## config.mk

```make
export PLATFORM = asap7
export DESIGN_NAME = fetch_queue
export DESIGN_NICKNAME = d
export VERILOG_FILES = /design/src/rtl/fetch_queue.sv
export SDC_FILE = /design/constraint.sdc
export NUM_CORES = 1
export LEC_CHECK = 0
export ABC_CLOCK_PERIOD_IN_PS = 260
export BUFFER_PORTS_ARGS = -buffer_cell BUFx3_ASAP7_75t_R
export CAP_MARGIN = 10
export CORE_MARGIN = 1
export CORE_UTILIZATION = 54
export CORNER = BC
export CTS_CLUSTER_SIZE = 16
export DETAILED_ROUTE_END_ITERATION = 7
export PLACE_DENSITY = 0.86
export SLEW_MARGIN = 20
export SYNTH_ARGS = -nofsm -noshare
export SYNTH_HDL_FRONTEND = slang
export SYNTH_SLANG_ARGS = --single-unit
```

## constraint.sdc

```tcl
# times in ps, capacitances in fF
create_clock -name clk -period 260 [get_ports clk]
set_clock_uncertainty 15 [all_clocks]
set_input_delay 26 -clock clk [delete_from_list [all_inputs] [get_ports clk]]
set_output_delay 26 -clock clk [all_outputs]
set_load 3 [all_outputs]
```

## src/rtl/fetch_queue.sv

```systemverilog
// Instruction-fetch front end: issues in-order word fetches, buffers tagged
// responses in a DEPTH-entry queue and hands the head to decode.
module fetch_queue #(
  parameter int unsigned     XLEN     = 32,
  parameter int unsigned     ILEN     = 32,
  parameter int unsigned     DEPTH    = 4,
  parameter logic [XLEN-1:0] RESET_PC = '0
) (
  input  logic            clk,
  input  logic            i_reset,
  input  logic            i_redirect,
  input  logic [XLEN-1:0] i_redirect_pc,
  output logic            o_mem_req_valid,
  output logic [XLEN-1:0] o_mem_req_addr,
  input  logic            i_mem_req_ready,
  input  logic            i_mem_rsp_valid,
  input  logic [ILEN-1:0] i_mem_rsp_data,
  output logic            o_instr_valid,
  output logic [ILEN-1:0] o_instr,
  output logic [XLEN-1:0] o_instr_pc,
  input  logic            i_instr_ready
);

  localparam int unsigned PW = $clog2(DEPTH);
  localparam int unsigned CW = PW + 1;
  localparam int unsigned SW = CW + 2;

  logic [XLEN-1:0] fetch_pc;
  logic [XLEN-1:0] rsp_pc;
  logic [ILEN-1:0] fifo_instr [DEPTH];
  logic [XLEN-1:0] fifo_pc    [DEPTH];
  logic [PW-1:0]   head;
  logic [PW-1:0]   tail;
  logic [CW-1:0]   count;
  logic [CW-1:0]   outstanding;
  logic [CW-1:0]   discard;

  logic [SW-1:0]   credit_used;
  logic [CW-1:0]   in_flight;
  logic [CW-1:0]   discard_on_redirect;
  logic [XLEN-1:0] redirect_target;
  logic            req_fire;
  logic            rsp_drop;
  logic            rsp_push;
  logic            pop;

  // Credit: every slot is reserved at request time, so responses never overflow.
  assign credit_used     = SW'(count) + SW'(outstanding) + SW'(discard);
  assign o_mem_req_valid = !i_reset && !i_redirect && (credit_used < SW'(DEPTH));
  assign o_mem_req_addr  = fetch_pc;
  assign req_fire        = o_mem_req_valid && i_mem_req_ready;

  assign rsp_drop = i_mem_rsp_valid && (discard != '0);
  assign rsp_push = i_mem_rsp_valid && (discard == '0) && (outstanding != '0);

  assign o_instr_valid = (count != '0);
  assign o_instr       = fifo_instr[head];
  assign o_instr_pc    = fifo_pc[head];
  assign pop           = o_instr_valid && i_instr_ready;

  // On redirect, everything still owed by memory becomes garbage; a response
  // landing in the redirect cycle itself is one of them and is already gone.
  assign redirect_target     = {i_redirect_pc[XLEN-1:2], 2'b00};
  assign in_flight           = discard + outstanding;
  assign discard_on_redirect = in_flight - CW'(i_mem_rsp_valid && (in_flight != '0));

  always_ff @(posedge clk or posedge i_reset) begin
    if (i_reset) begin
      fetch_pc    <= RESET_PC;
      rsp_pc      <= RESET_PC;
      head        <= '0;
      tail        <= '0;
      count       <= '0;
      outstanding <= '0;
      discard     <= '0;
    end else if (i_redirect) begin
      fetch_pc    <= redirect_target;
      rsp_pc      <= redirect_target;
      head        <= '0;
      tail        <= '0;
      count       <= '0;
      outstanding <= '0;
      discard     <= discard_on_redirect;
    end else begin
      if (req_fire) begin
        fetch_pc <= fetch_pc + XLEN'(4);
      end
      if (rsp_drop) begin
        discard <= discard - CW'(1);
      end
      if (rsp_push) begin
        rsp_pc <= rsp_pc + XLEN'(4);
        tail   <= tail + PW'(1);
      end
      if (pop) begin
        head <= head + PW'(1);
      end
      outstanding <= outstanding + CW'(req_fire) - CW'(rsp_push);
      count       <= count + CW'(rsp_push) - CW'(pop);
    end
  end

  // Queue storage; contents are only meaningful below count, so no reset.
  always_ff @(posedge clk) begin
    if (rsp_push && !i_redirect) begin
      fifo_instr[tail] <= i_mem_rsp_data;
      fifo_pc[tail]    <= rsp_pc;
    end
  end

endmodule

```

## Yosys cells after proc, flatten, opt, wreduce, memory -nomap -nowiden

Memories as Yosys holds them, arrays and structs flattened.
Index checks and enable logic that the tools add are counted.

- Flip-flop bits (word level): 77
- Bits in writable memories: 256
- Input bits: 70
- Memories kept: 2

Memory list:

| memory | depth | bits a word | rd ports | clocked after memory_dff | wr ports | RTL line | RTL |
|---|---|---|---|---|---|---|---|
| fifo_instr | 4 | 32 | 1 | 0 | 1 | 30 | `logic [ILEN-1:0] fifo_instr [DEPTH];` |
| fifo_pc | 4 | 32 | 1 | 0 | 1 | 31 | `logic [XLEN-1:0] fifo_pc [DEPTH];` |

- Add/sub/neg operators: 13
- Magnitude comparators: 1
- Muxes and demuxes: 14
- Reductions and logical operators: 20

Operator list:

| operator | count |
|---|---|
| $mux 32 | 4 |
| $add 32x3->32 const B | 2 |
| $mux 3 | 4 |
| $reduce_bool 3->1 | 4 |
| $logic_and 1x1->1 | 9 |
| $sub 3x1->3 | 3 |
| $mux 2 | 4 |
| $reduce_bool 2->1 | 4 |
| $add 3x1->3 | 2 |
| $add 4x3->5 | 1 |
| $lt 5x3->1 const B | 1 |
| $add 2x1->2 const B | 2 |
| $add 3x3->4 | 1 |
| $add 3x3->3 | 1 |
| $logic_not 3->1 | 1 |
| $sub 3x1->3 const B | 1 |
| $logic_not 1->1 | 2 |
| $mux 1 | 2 |

## Longest topological paths before layout

Gate-level depths: netlist of run 1.

- Depth in word-level cells: 8
- Mapped depth: 11
- Depth with buffers taken out: 8

## Least setup slack after synthesis of run 1

OpenSTA, ideal clock, no wires.

- Kind: register -> register
- From: reg outstanding[0]
- To: reg count[2]
- Arrival time: 268.2 ps
- Setup slack: -37.9 ps
- Stages on the path, launching flop included: 12
- Buffers on the path: 3
- Period minus slack after synthesis: 297.9 ps
- Path through: DFFASRHQNx1 -> BUFx2 -> AND3x1 -> OR4x1 -> BUFx2 -> BUFx2 -> XOR2x2 -> OR2x2 -> FAx1 -> XOR2x2 -> XNOR2x2 -> AND2x2

- Word-level cells in the longest chain between the ends: 5

Ends and longest elaborated chain:

| what | RTL line | RTL |
|---|---|---|
| from (decl) | 35 | `logic [CW-1:0] outstanding;` |
| from (signal assigned) | 98 | `outstanding <= outstanding + CW'(req_fire) - CW'(rsp_push);` |
| $reduce_bool 3->1 | 54 | `assign rsp_push = i_mem_rsp_valid && (discard == '0) && (outstanding != '0);` |
| $logic_and 1x1->1 | 54 |  |
| $add 3x1->3 | 99 | `count <= count + CW'(rsp_push) - CW'(pop);` |
| $sub 3x1->3 | 99 |  |
| $mux 3 | 76 | `end else if (i_redirect) begin` |
| to (signal assigned) | 99 |  |
| to (decl) | 34 | `logic [CW-1:0] count;` |

No other way between the ends.
A chain may end at the register's enable or synchronous reset.

## Worst setup path after layout of run 1

- From: reg head[0]
- To: out o_instr[13]

- Word-level cells in the longest chain between the ends: 1

Ends and longest elaborated chain:

| what | RTL line | RTL |
|---|---|---|
| from (decl) | 32 | `logic [PW-1:0] head;` |
| from (signal assigned) | 96 | `head <= head + PW'(1);` |
| $mem_v2 4x32 | - |  |
| to (decl) | 19 | `output logic [ILEN-1:0] o_instr,` |

No other way between the ends.

==> impl_metrics.env, run 1 <==
export IMPL_regArea_sq_um=100
export IMPL_tightest_slew_ps=146
export IMPL_end_kind="output pin"
export IMPL_die_area_sq_um=507
export IMPL_ys_ff_latch=321
export IMPL_critPathRequiredTime_ps=219
export IMPL_critPathKind="reg2out"
export IMPL_violations="setup timing"
export IMPL_fillers=1679
export IMPL_avgViaCountPerCell=7.23
export IMPL_core_area_sq_um=414
export IMPL_ant_nets=0
export IMPL_dpl_instance_area_sq_um=250
export IMPL_startpoint_type="register"
export IMPL_overflow=0
export IMPL_clockRootBuffer="BUFx4"
export IMPL_maxCapViolCount=0
export IMPL_synthToLayoutAreaGrowth_pct=27.6
export IMPL_yosysSeqAreaShare_pct=44.0
export IMPL_ys_types=32
export IMPL_synthFlopType="DFFHQNx1"
export IMPL_period_share_pct=110
export IMPL_gp_congestion=0.550
export IMPL_rsz0062_at_grt="true"
export IMPL_p_leak_nw=200
export IMPL_finalHoldViolCount=0
export IMPL_drc_errors=0
export IMPL_cpLargestDelayFamily="buffers and inverters"
export IMPL_clockBufferDepth=3
export IMPL_cts_tree="built"
export IMPL_insertion_delay_ps=74
export IMPL_worst_path_buf_inv=4
export IMPL_layout_common_cells="BUFx2, AO21x1, BUFx3, DFFHQNx1, AND2x2"
export IMPL_cts_buffers=38
export IMPL_start_util_pct=54.9
export IMPL_postSynthAreaPerCell_sq_um=0.130
export IMPL_fmax_ghz=3.50
export IMPL_final_common_cell="BUFx2"
export IMPL_critPathSlowestCell="DFFASRHQNx1"
export IMPL_relSlewSlack_pct=54.5
export IMPL_synth_top_cell_by_area="DFFHQNx1"
export IMPL_outcome="finished, violations left"
export IMPL_wl_per_cell_microns=2.26
export IMPL_layout_setup_ws_ps=-25.7
export IMPL_clkSlewWorstSetupHoldPaths_ps=13
export IMPL_portBuffers=161
export IMPL_crit_top_cell="BUFx12f"
export IMPL_clkSinkCount=321
export IMPL_multi_input_area_sq_um=111
export IMPL_hp_class="in2async"
export IMPL_grtUsageTotal_pct=13.3
export IMPL_yosysWarningCount=1
export IMPL_worst_ir_drop_vdd_mv=8.56
export IMPL_grt_max_degree=64
export IMPL_synthTopCellsByArea="DFFHQNx1, DFFASRHQNx1, AO21x1, AND2x2, AOI21x1"
export IMPL_synth_area_sq_um=227
export IMPL_netlist_area_leader_share_pct=31.8
export IMPL_p_per_area_nw_per_um2=24800
export IMPL_wl_m3_microns=2990
export IMPL_dieWidth_microns=22.5
export IMPL_grt_pass1_wl_microns=8780
export IMPL_vias=18300
export IMPL_postSynthCellCount=1747
export IMPL_fin_crit_ps=286
export IMPL_antenna_cells=0
export IMPL_nNetsFinal=2426
export IMPL_dr_first_iter_drc_count=367
export IMPL_worstPathCellList="BUFx6f > BUFx12f > BUFx12f > NAND2x1 > OA211x2 > AO21x1 > BUFx3"
export IMPL_num_rows=75
export IMPL_wirelength_microns=5710
export IMPL_wirelength_m2_microns=1800
export IMPL_dieHeight_microns=22.5
export IMPL_finalSetupTns_ps=-1382
export IMPL_design_area_sq_um=290
export IMPL_dp_final_hpwl_microns=3140
export IMPL_maxSlewViolCount=0
export IMPL_grt_pass1_vias=17200
export IMPL_max_stage_delay_ps=43
export IMPL_boundaryPins=168
export IMPL_h_tree_depth=2
export IMPL_m4WireLength_microns=764
export IMPL_instances_no_fill=2531
export IMPL_drive_gt1_share_pct=46.3
export IMPL_dr_pass1_iters=4
export IMPL_critPathArrivalTime_ps=245
export IMPL_setup_viol=64
export IMPL_async_flop_share_pct=22.7
export IMPL_cp_max_fo=8
export IMPL_dp_cells=2099
==> cell families after synthesis <==
| family | after synthesis | share of synthesized area, % |
|---|---|---|
| xor gates and xnor gates | 34 | 2.40 |
| other | 2 | 0.0385 |
| DFF | 321 | 44.0 |
| and+or+nand+nor | 549 | 21.5 |
| AOI/OAI and AO/OA | 544 | 24.2 |
| buffers and inverters | 292 | 7.57 |
| adders and majority gates | 5 | 0.385 |
==> per-stage QoR <==
step | hold WS [ps] | power (mW) | setup slack [ps] | utilization (%)
floorplan | 11.5 | 4.59 | -21.0 | -
global route | 1.70 | 7.39 | -35.2 | 70.0
finish | 4.75 | 7.19 | -25.7 | 70.0
CTS | 1.55 | 7.12 | -22.6 | 69.7
detailed placement | 25.7 | 5.32 | -5.12 | 60.3
global placement | 25.4 | 5.29 | -3.11 | 60.3
==> cell usage after synthesis (2+ instances only) <==
cell / instances
AND2x2: 189
AND3x1: 19
AND4x1: 10
AND5x1: 2
AO21x1: 280
AO221x1: 4
AO22x1: 2
AO32x1: 14
AOI21x1: 90
BUFx2: 143
BUFx3: 6
DFFASRHQNx1: 73
DFFHQNx1: 248
FAx1: 3
INVx1: 143
MAJx2: 2
NAND2x1: 106
NOR2x1: 113
OA211x2: 67
OA21x2: 37
OAI21x1: 48
OR2x2: 47
OR3x1: 32
OR4x1: 24
OR5x1: 6
XNOR2x2: 17
XOR2x2: 17
==> state kept, by name (all words and copies together), names as in the netlist <==
register	cells
count	3
discard	3
fifo_instr	128
fifo_pc	120
head	2
o_mem_req_addr	30
outstanding	3
rsp_pc	30
tail	2
==> final timing paths <==
| path | start | end | slack, ps | cells after the start |
|---|---|---|---|---|
| worst max-delay path | head[0] | o_instr[13] | -26 | 7 |
| worst min-delay path | i_reset | o_mem_req_addr[17] | 5 | 7 |
| worst max register to register | rsp_pc[12] | rsp_pc[31] | -3 | 6 |
| worst min register to register | fifo_pc[1][5] | fifo_pc[1][5] | 30 | 2 |
| max in group asynchronous | i_reset | tail[1] | 180 | 7 |
| min in group clk | i_mem_req_ready | o_mem_req_addr[2] | 7 | 6 |
==> what timing repair did <==
action	in CTS	in global routing
hold buffers	327	0
cloned	24	0
endpoints found under the setup margin	68	178
pin swaps	22	29
setup buffers	8	5
gates resized for setup	74	23
endpoints found under the hold margin	268	0
==> worst min-delay path: cells and delay by family <==
kind | cells | cell delay, ps
buffers and inverters | 7 | 89
==> routing by layer <==
metal / up-vias / part of all wire [%] / GRT usage [%]
M1: 6900 / - / -
M2: 9719 / 31 / 28.5
M3: 1501 / 52 / 29.5
M6: 0 / 0 / 0
M5: 0 / 2.8 / 2.62
M4: 167 / 13 / 3.93
M7: - / 0 / 0
==> power by group <==
part | switching (mW) | total (mW) | leakage, nW | internal, mW
combinational | 1.47 | 3.19 | 149 | 1.72
clock | 0.682 | 1.52 | 7.49 | 0.834
sequential | 0.187 | 2.49 | 43.2 | 2.30
total | 2.34 | 7.19 | 200 | 4.85
==> final cells by class <==
| type | instances | share of cell area, % |
|---|---|---|
| multi-input combinational | 1132 | 38.2 |
| clock buffer | 63 | 3.04 |
| clock inverter | 5 | 0.111 |
| tap | 150 | 1.51 |
| tie | 77 | 1.16 |
| inverter | 143 | 2.17 |
| timing repair buffer | 640 | 19.4 |
| sequential | 321 | 34.5 |
No activity file was read; power rests on OpenSTA's default activity.
==> run 2: changes to the inputs <==
- ABC_CLOCK_PERIOD_IN_PS: 260 -> 280
- CORE_UTILIZATION: 54 -> 60
- PLACE_DENSITY: 0.86 -> 0.9
- clock period: 260 -> 280 ps (I/O delays scaled with it)
==> run 2 against run 1 <==
Final cell count shrank 1.9%. Via count grew 3.1%. Cell area fell by 1.5%. Critical path type unchanged. First-iteration DRC count is 22% higher. Setup slack improved by 16 ps. The run still ends with setup timing unresolved. Largest power group unchanged. Global-route usage is 2.0 points higher. Worst hold slack got worse by 2.0 ps.
==> impl_metrics.env, run 2 (synthesis gave the netlist of run 1 again) <==
export IMPL_maxSlewViolCount=0
export IMPL_grtUsageTotal_pct=15.3
export IMPL_dieWidth_microns=21.5
export IMPL_final_core_util_pct=76.7
export IMPL_critPathArrivalTime_ps=247
export IMPL_insertion_delay_ps=75
export IMPL_ant_nets=0
export IMPL_boundaryPins=168
export IMPL_largest_reg_flops=128
export IMPL_r2r_end="o_mem_req_addr[11]"
export IMPL_setup_viol=60
export IMPL_worst_ir_drop_vdd_mv=7.07
export IMPL_fmax_ghz=3.45
export IMPL_instances_no_fill=2483
export IMPL_p_per_area_nw_per_um2=23400
export IMPL_dp_cells=2058
export IMPL_cts_tree="built"
export IMPL_r2r_slack_ps=2
export IMPL_reg_largest_list="fifo_instr: 128 flops, fifo_pc: 120 flops"
export IMPL_dr_pass1_iters=4
export IMPL_grt_pass1_vias=17600
export IMPL_r2r_start="outstanding[0]"
export IMPL_outcome="finished, violations left"
export IMPL_dr_first_iter_drc_count=446
export IMPL_avgViaCountPerCell=7.60
export IMPL_period_share_pct=103
export IMPL_hp_class="in2reg"
export IMPL_critPathRequiredTime_ps=237
export IMPL_fin_crit_ps=290
export IMPL_wirelength_microns=5990
export IMPL_layout_common_cells="BUFx2, AO21x1, DFFHQNx1, BUFx3, AND2x2"
export IMPL_synthToLayoutAreaGrowth_pct=25.7
export IMPL_finalPower_mw=6.70
export IMPL_drive_gt1_share_pct=45.3
export IMPL_final_common_cell="BUFx2"
export IMPL_rsz0062_at_grt="true"
export IMPL_relSlewSlack_pct=57.6
export IMPL_holdPathStages=6
export IMPL_grt_pass1_wl_microns=9130
export IMPL_ff2ff_path_depth=8
export IMPL_finalSetupTns_ps=-252
export IMPL_clockBufferDepth=3
export IMPL_critPathKind="reg2out"
export IMPL_startpoint_type="register"
export IMPL_antenna_cells=0
export IMPL_dp_final_hpwl_microns=3050
export IMPL_drc_errors=0
export IMPL_design_area_sq_um=286
export IMPL_start_util_pct=61.0
export IMPL_wl_per_cell_microns=2.41
export IMPL_dieHeight_microns=21.5
export IMPL_cp_max_fo=63
export IMPL_finalHoldViolCount=0
export IMPL_violations="setup timing"
export IMPL_maxCapViolCount=0
export IMPL_portBuffers=161
export IMPL_p_leak_nw=194
export IMPL_nNetsFinal=2392
export IMPL_clockRootBuffer="BUFx4"
export IMPL_die_area_sq_um=461
export IMPL_tightest_slew_ps=136
export IMPL_vias=18900
export IMPL_overflow=0
export IMPL_end_kind="output pin"
export IMPL_hold_end="rsp_pc[30]"
export IMPL_layout_setup_ws_ps=-9.65
export IMPL_clkSlewWorstSetupHoldPaths_ps=13
export IMPL_core_area_sq_um=373
export IMPL_dpl_instance_area_sq_um=247
export IMPL_largest_register="fifo_instr"
export IMPL_num_rows=71
export IMPL_gp_congestion=0.545
export IMPL_startpoint="head[1]"
export IMPL_hold_path_startpoint="i_redirect_pc[30]"
export IMPL_h_tree_depth=2
export IMPL_clkSinkCount=321
export IMPL_grt_max_degree=64
export IMPL_cts_buffers=38
[run 2: cell types whose count changed in the layout (fill, tap and decap cells not counted), sizes merged]
cell,delta
INV,-2
BUF,-38
[run 2: through the flow]
step	worst slack (ps)	hold WS (ps)
after floorplan	-1.03	13.5
after global placement	13.5	26.5
after detailed placement	10.4	27.4
after CTS	-8.01	0.0228
after global routing	-18.2	0.00302
final	-9.65	2.72
[run 2: metal layers]
metal	global-route usage, %	up-vias	wire, microns	share of wire (%)
M7	0	-	0	0
M6	0	0	0	0
M5	3.81	2	215	3.6
M4	4.06	252	847	14
M3	34.2	1837	3170	53
M2	32.2	9945	1750	29
M1	-	6825	-	-
[run 2: power breakdown]
part | total, mW | switching, mW | internal, mW
Clock | 1.46 | 0.634 | 0.826
Combinational | 2.92 | 1.36 | 1.55
Sequential | 2.32 | 0.184 | 2.13
[run 2: area by class of cell]
| type | count | area, sq um |
|---|---|---|
| tie cells | 77 | 3.37 |
| fillers | 1360 | 86.7 |
| flip-flops and latches | 321 | 100 |
| clock inverters | 3 | 0.204 |
| clock buffers | 59 | 9.17 |
| multi-input cells | 1132 | 111 |
| well taps | 142 | 4.14 |
| inverters | 143 | 6.30 |
| repair buffers | 606 | 52.1 |
[run 2: how the worst max path moves through the flow]
stage / slack (ps) / to / depth (start not counted)
after floorplan: -1 / count[2] / 10
after global placement: 14 / count[2] / 9
after detailed placement: 10 / rsp_pc[31] / 6
after CTS: -8 / o_instr_pc[19] / 6
after global routing: -18 / o_instr[1] / 6
final: -10 / o_instr[7] / 3
[run 2: what timing repair did]
item | 4_1_cts | 5_1_grt
setup buffers | 6 | 6
gates resized for setup | 53 | 33
setup endpoints to repair | 62 | 83
cloned | 10 | 6
pin swaps | 10 | 22
endpoints found under the hold margin | 227 | 6
hold buffers | 332 | 4
[run 2: critical path, stage by stage (launching register included)]
cell and delay [ps]:
DFFASRHQNx1 45, BUFx4 48, AO21x1 35, BUFx3 16
==> run 3: changes to the inputs <==
- CORE_UTILIZATION: 60 -> 61
- CTS_BUF_LIST: unset -> BUFx4_ASAP7_75t_R BUFx8_ASAP7_75t_R
- PLACE_DENSITY: 0.9 -> 0.91
==> run 3 against run 2 <==
The flow still finishes with violations (setup timing). Sequential power about the same. Sequential share of layout area rose by 0.61 points. Cell area decreased by 1.7%. Utilization fell by 0.67 points. Die area decreased by 1.5%. Combinational power decreased by 3%. Non-clock buffer count shrank 46. Global-route usage decreased by 0.83 points. Worst hold slack improved by 1.4 ps. First-iteration DRC count decreased by 0.45%.
==> impl_metrics.env, run 3 (synthesis gave the netlist of run 1 again) <==
export IMPL_tightest_slew_ps=119
export IMPL_dieHeight_microns=21.3
export IMPL_fmax_ghz=3.47
export IMPL_nNetsFinal=2346
export IMPL_grtUsageTotal_pct=14.5
export IMPL_max_stage_delay_ps=46
export IMPL_p_per_area_nw_per_um2=23300
export IMPL_seqPwrFrac_pct=35.4
export IMPL_startpoint_type="register"
export IMPL_boundaryPins=168
export IMPL_switching_share_pct=32.9
export IMPL_critPathKind="reg2out"
export IMPL_worst_path_buf_inv=4
export IMPL_reg_largest_list="fifo_instr: 128 flops, fifo_pc: 120 flops"
export IMPL_clkSinkCount=321
export IMPL_layout_common_cells="BUFx2, AO21x1, DFFHQNx1, BUFx3, AND2x2"
export IMPL_start_util_pct=61.5
export IMPL_hold_path_startpoint="i_redirect_pc[30]"
export IMPL_multi_input_area_sq_um=110
export IMPL_startpoint="head[0]"
export IMPL_num_rows=71
export IMPL_relSlewSlack_pct=62.9
export IMPL_h_tree_depth=2
export IMPL_fillers=1404
export IMPL_grt_max_degree=64
export IMPL_core_area_sq_um=370
export IMPL_clkSlewWorstSetupHoldPaths_ps=12
export IMPL_p_leak_nw=189
export IMPL_dp_cells=2052
export IMPL_wl_per_cell_microns=2.32
export IMPL_largest_reg_flops=128
export IMPL_die_area_sq_um=454
export IMPL_cts_buffers=38
export IMPL_regArea_sq_um=100
export IMPL_setup_viol=53
export IMPL_clockRootBuffer="BUFx4"
export IMPL_avgViaCountPerCell=7.48
export IMPL_rsz0062_at_grt="true"
export IMPL_worstPathCellList="BUFx3 > BUFx4f > BUFx6f > NAND2x1 > OA211x2 > AO21x1 > BUFx3"
export IMPL_clockBufferDepth=3
export IMPL_layout_setup_ws_ps=-8.49
export IMPL_overflow=0
export IMPL_cpLargestDelayFamily="buffers and inverters"
export IMPL_holdWs_ps=4.07
export IMPL_largest_register="fifo_instr"
export IMPL_p_int_mw=4.40
export IMPL_crit_top_cell="BUFx3"
export IMPL_insertion_delay_ps=73
export IMPL_final_common_cell="BUFx2"
export IMPL_critPathSlowestCell="DFFASRHQNx1"
export IMPL_critPathArrivalTime_ps=245
export IMPL_finalHoldViolCount=0
export IMPL_dr_pass1_iters=4
export IMPL_dieWidth_microns=21.3
export IMPL_pre_cts_ws_ps=10.8
export IMPL_combPwrFrac_pct=43.0
export IMPL_worst_ir_drop_vdd_mv=6.49
export IMPL_fin_crit_ps=288
export IMPL_hp_class="in2reg"
export IMPL_ant_nets=0
export IMPL_maxCapViolCount=0
export IMPL_period_share_pct=103
export IMPL_portBuffers=161
export IMPL_gp_congestion=0.542
export IMPL_antenna_cells=0
export IMPL_critPathRequiredTime_ps=237
export IMPL_p_clk_share_pct=21.6
export IMPL_finalSetupTns_ps=-267
export IMPL_dr_first_iter_drc_count=444
export IMPL_grt_pass1_vias=17100
export IMPL_dp_final_hpwl_microns=3010
export IMPL_drive_gt1_share_pct=44.1
export IMPL_end_kind="output pin"
export IMPL_synthToLayoutAreaGrowth_pct=23.6
export IMPL_grt_pass1_wl_microns=8660
export IMPL_violations="setup timing"
export IMPL_p_switching_mw=2.16
export IMPL_drc_errors=0
export IMPL_cp_max_fo=5
export IMPL_outcome="finished, violations left"
export IMPL_vias=18300
export IMPL_wirelength_microns=5660
export IMPL_maxSlewViolCount=0
export IMPL_cts_tree="built"
export IMPL_instances_no_fill=2441
export IMPL_r2r_start="rsp_pc[12]"
==> run 3: final cells by class <==
cell class	count	area share (%)
repair buffers	560	17.0
clock inverters	13	0.316
flip-flops and latches	321	35.6
inverters	143	2.25
well taps	142	1.47
tie cells	77	1.20
clock buffers	53	2.96
multi-input cells	1132	39.3
==> run 3: metrics by stage <==
step | total power [mW] | cell area, sq um | utilization, %
final | 6.56 | 281 | 76.1
after global routing | 6.72 | 281 | 76.1
after CTS | 6.43 | 279 | 75.4
after detailed placement | 4.91 | 246 | 66.5
after global placement | 4.87 | 246 | 66.5
after floorplan | 4.26 | 231 | -
==> run 3: routing by layer <==
metal	GRT usage [%]	wire (microns)
M4	3.22	758
M3	32.7	2980
M7	0	0
M6	0	0
M5	3.60	203
M2	30.7	1710
==> run 3: worst min-delay path, delay by kind of cell <==
family	cells	cell delay [ps]
compound gates	1	13
buf+inv	4	48
simple gates	1	14
==> run 3: power groups by stage <==
stage / sequential (mW) / clock (mW) / combinational (mW)
finish: 2.32 / 1.42 / 2.82
global route: 2.33 / 1.47 / 2.91
CTS: 2.31 / 1.41 / 2.71
detailed placement: 2.36 / 0 / 2.54
global placement: 2.36 / 0 / 2.51
floorplan: 2.34 / 0 / 1.92
==> run 3: worst paths after layout <==
kind	end	slack, ps	cells past startpoint
worst min-delay path	rsp_pc[30]	4	6
max in group asynchronous	o_mem_req_addr[24]	197	6
worst max register to register	rsp_pc[29]	2	7
worst max-delay path	o_instr_pc[15]	-8	7
min in group asynchronous	rsp_pc[12]	7	6
worst min register to register	fifo_pc[1][15]	30	2
==> run 3: repair_timing <==
action / CTS / global route
setup buffers: 1 / 6
endpoints found under the setup margin: 62 / 85
endpoints found under the hold margin: 227 / 1
cloned: 5 / 7
resized for setup: 23 / 35
pin swaps: 6 / 10
hold buffers: 303 / 1
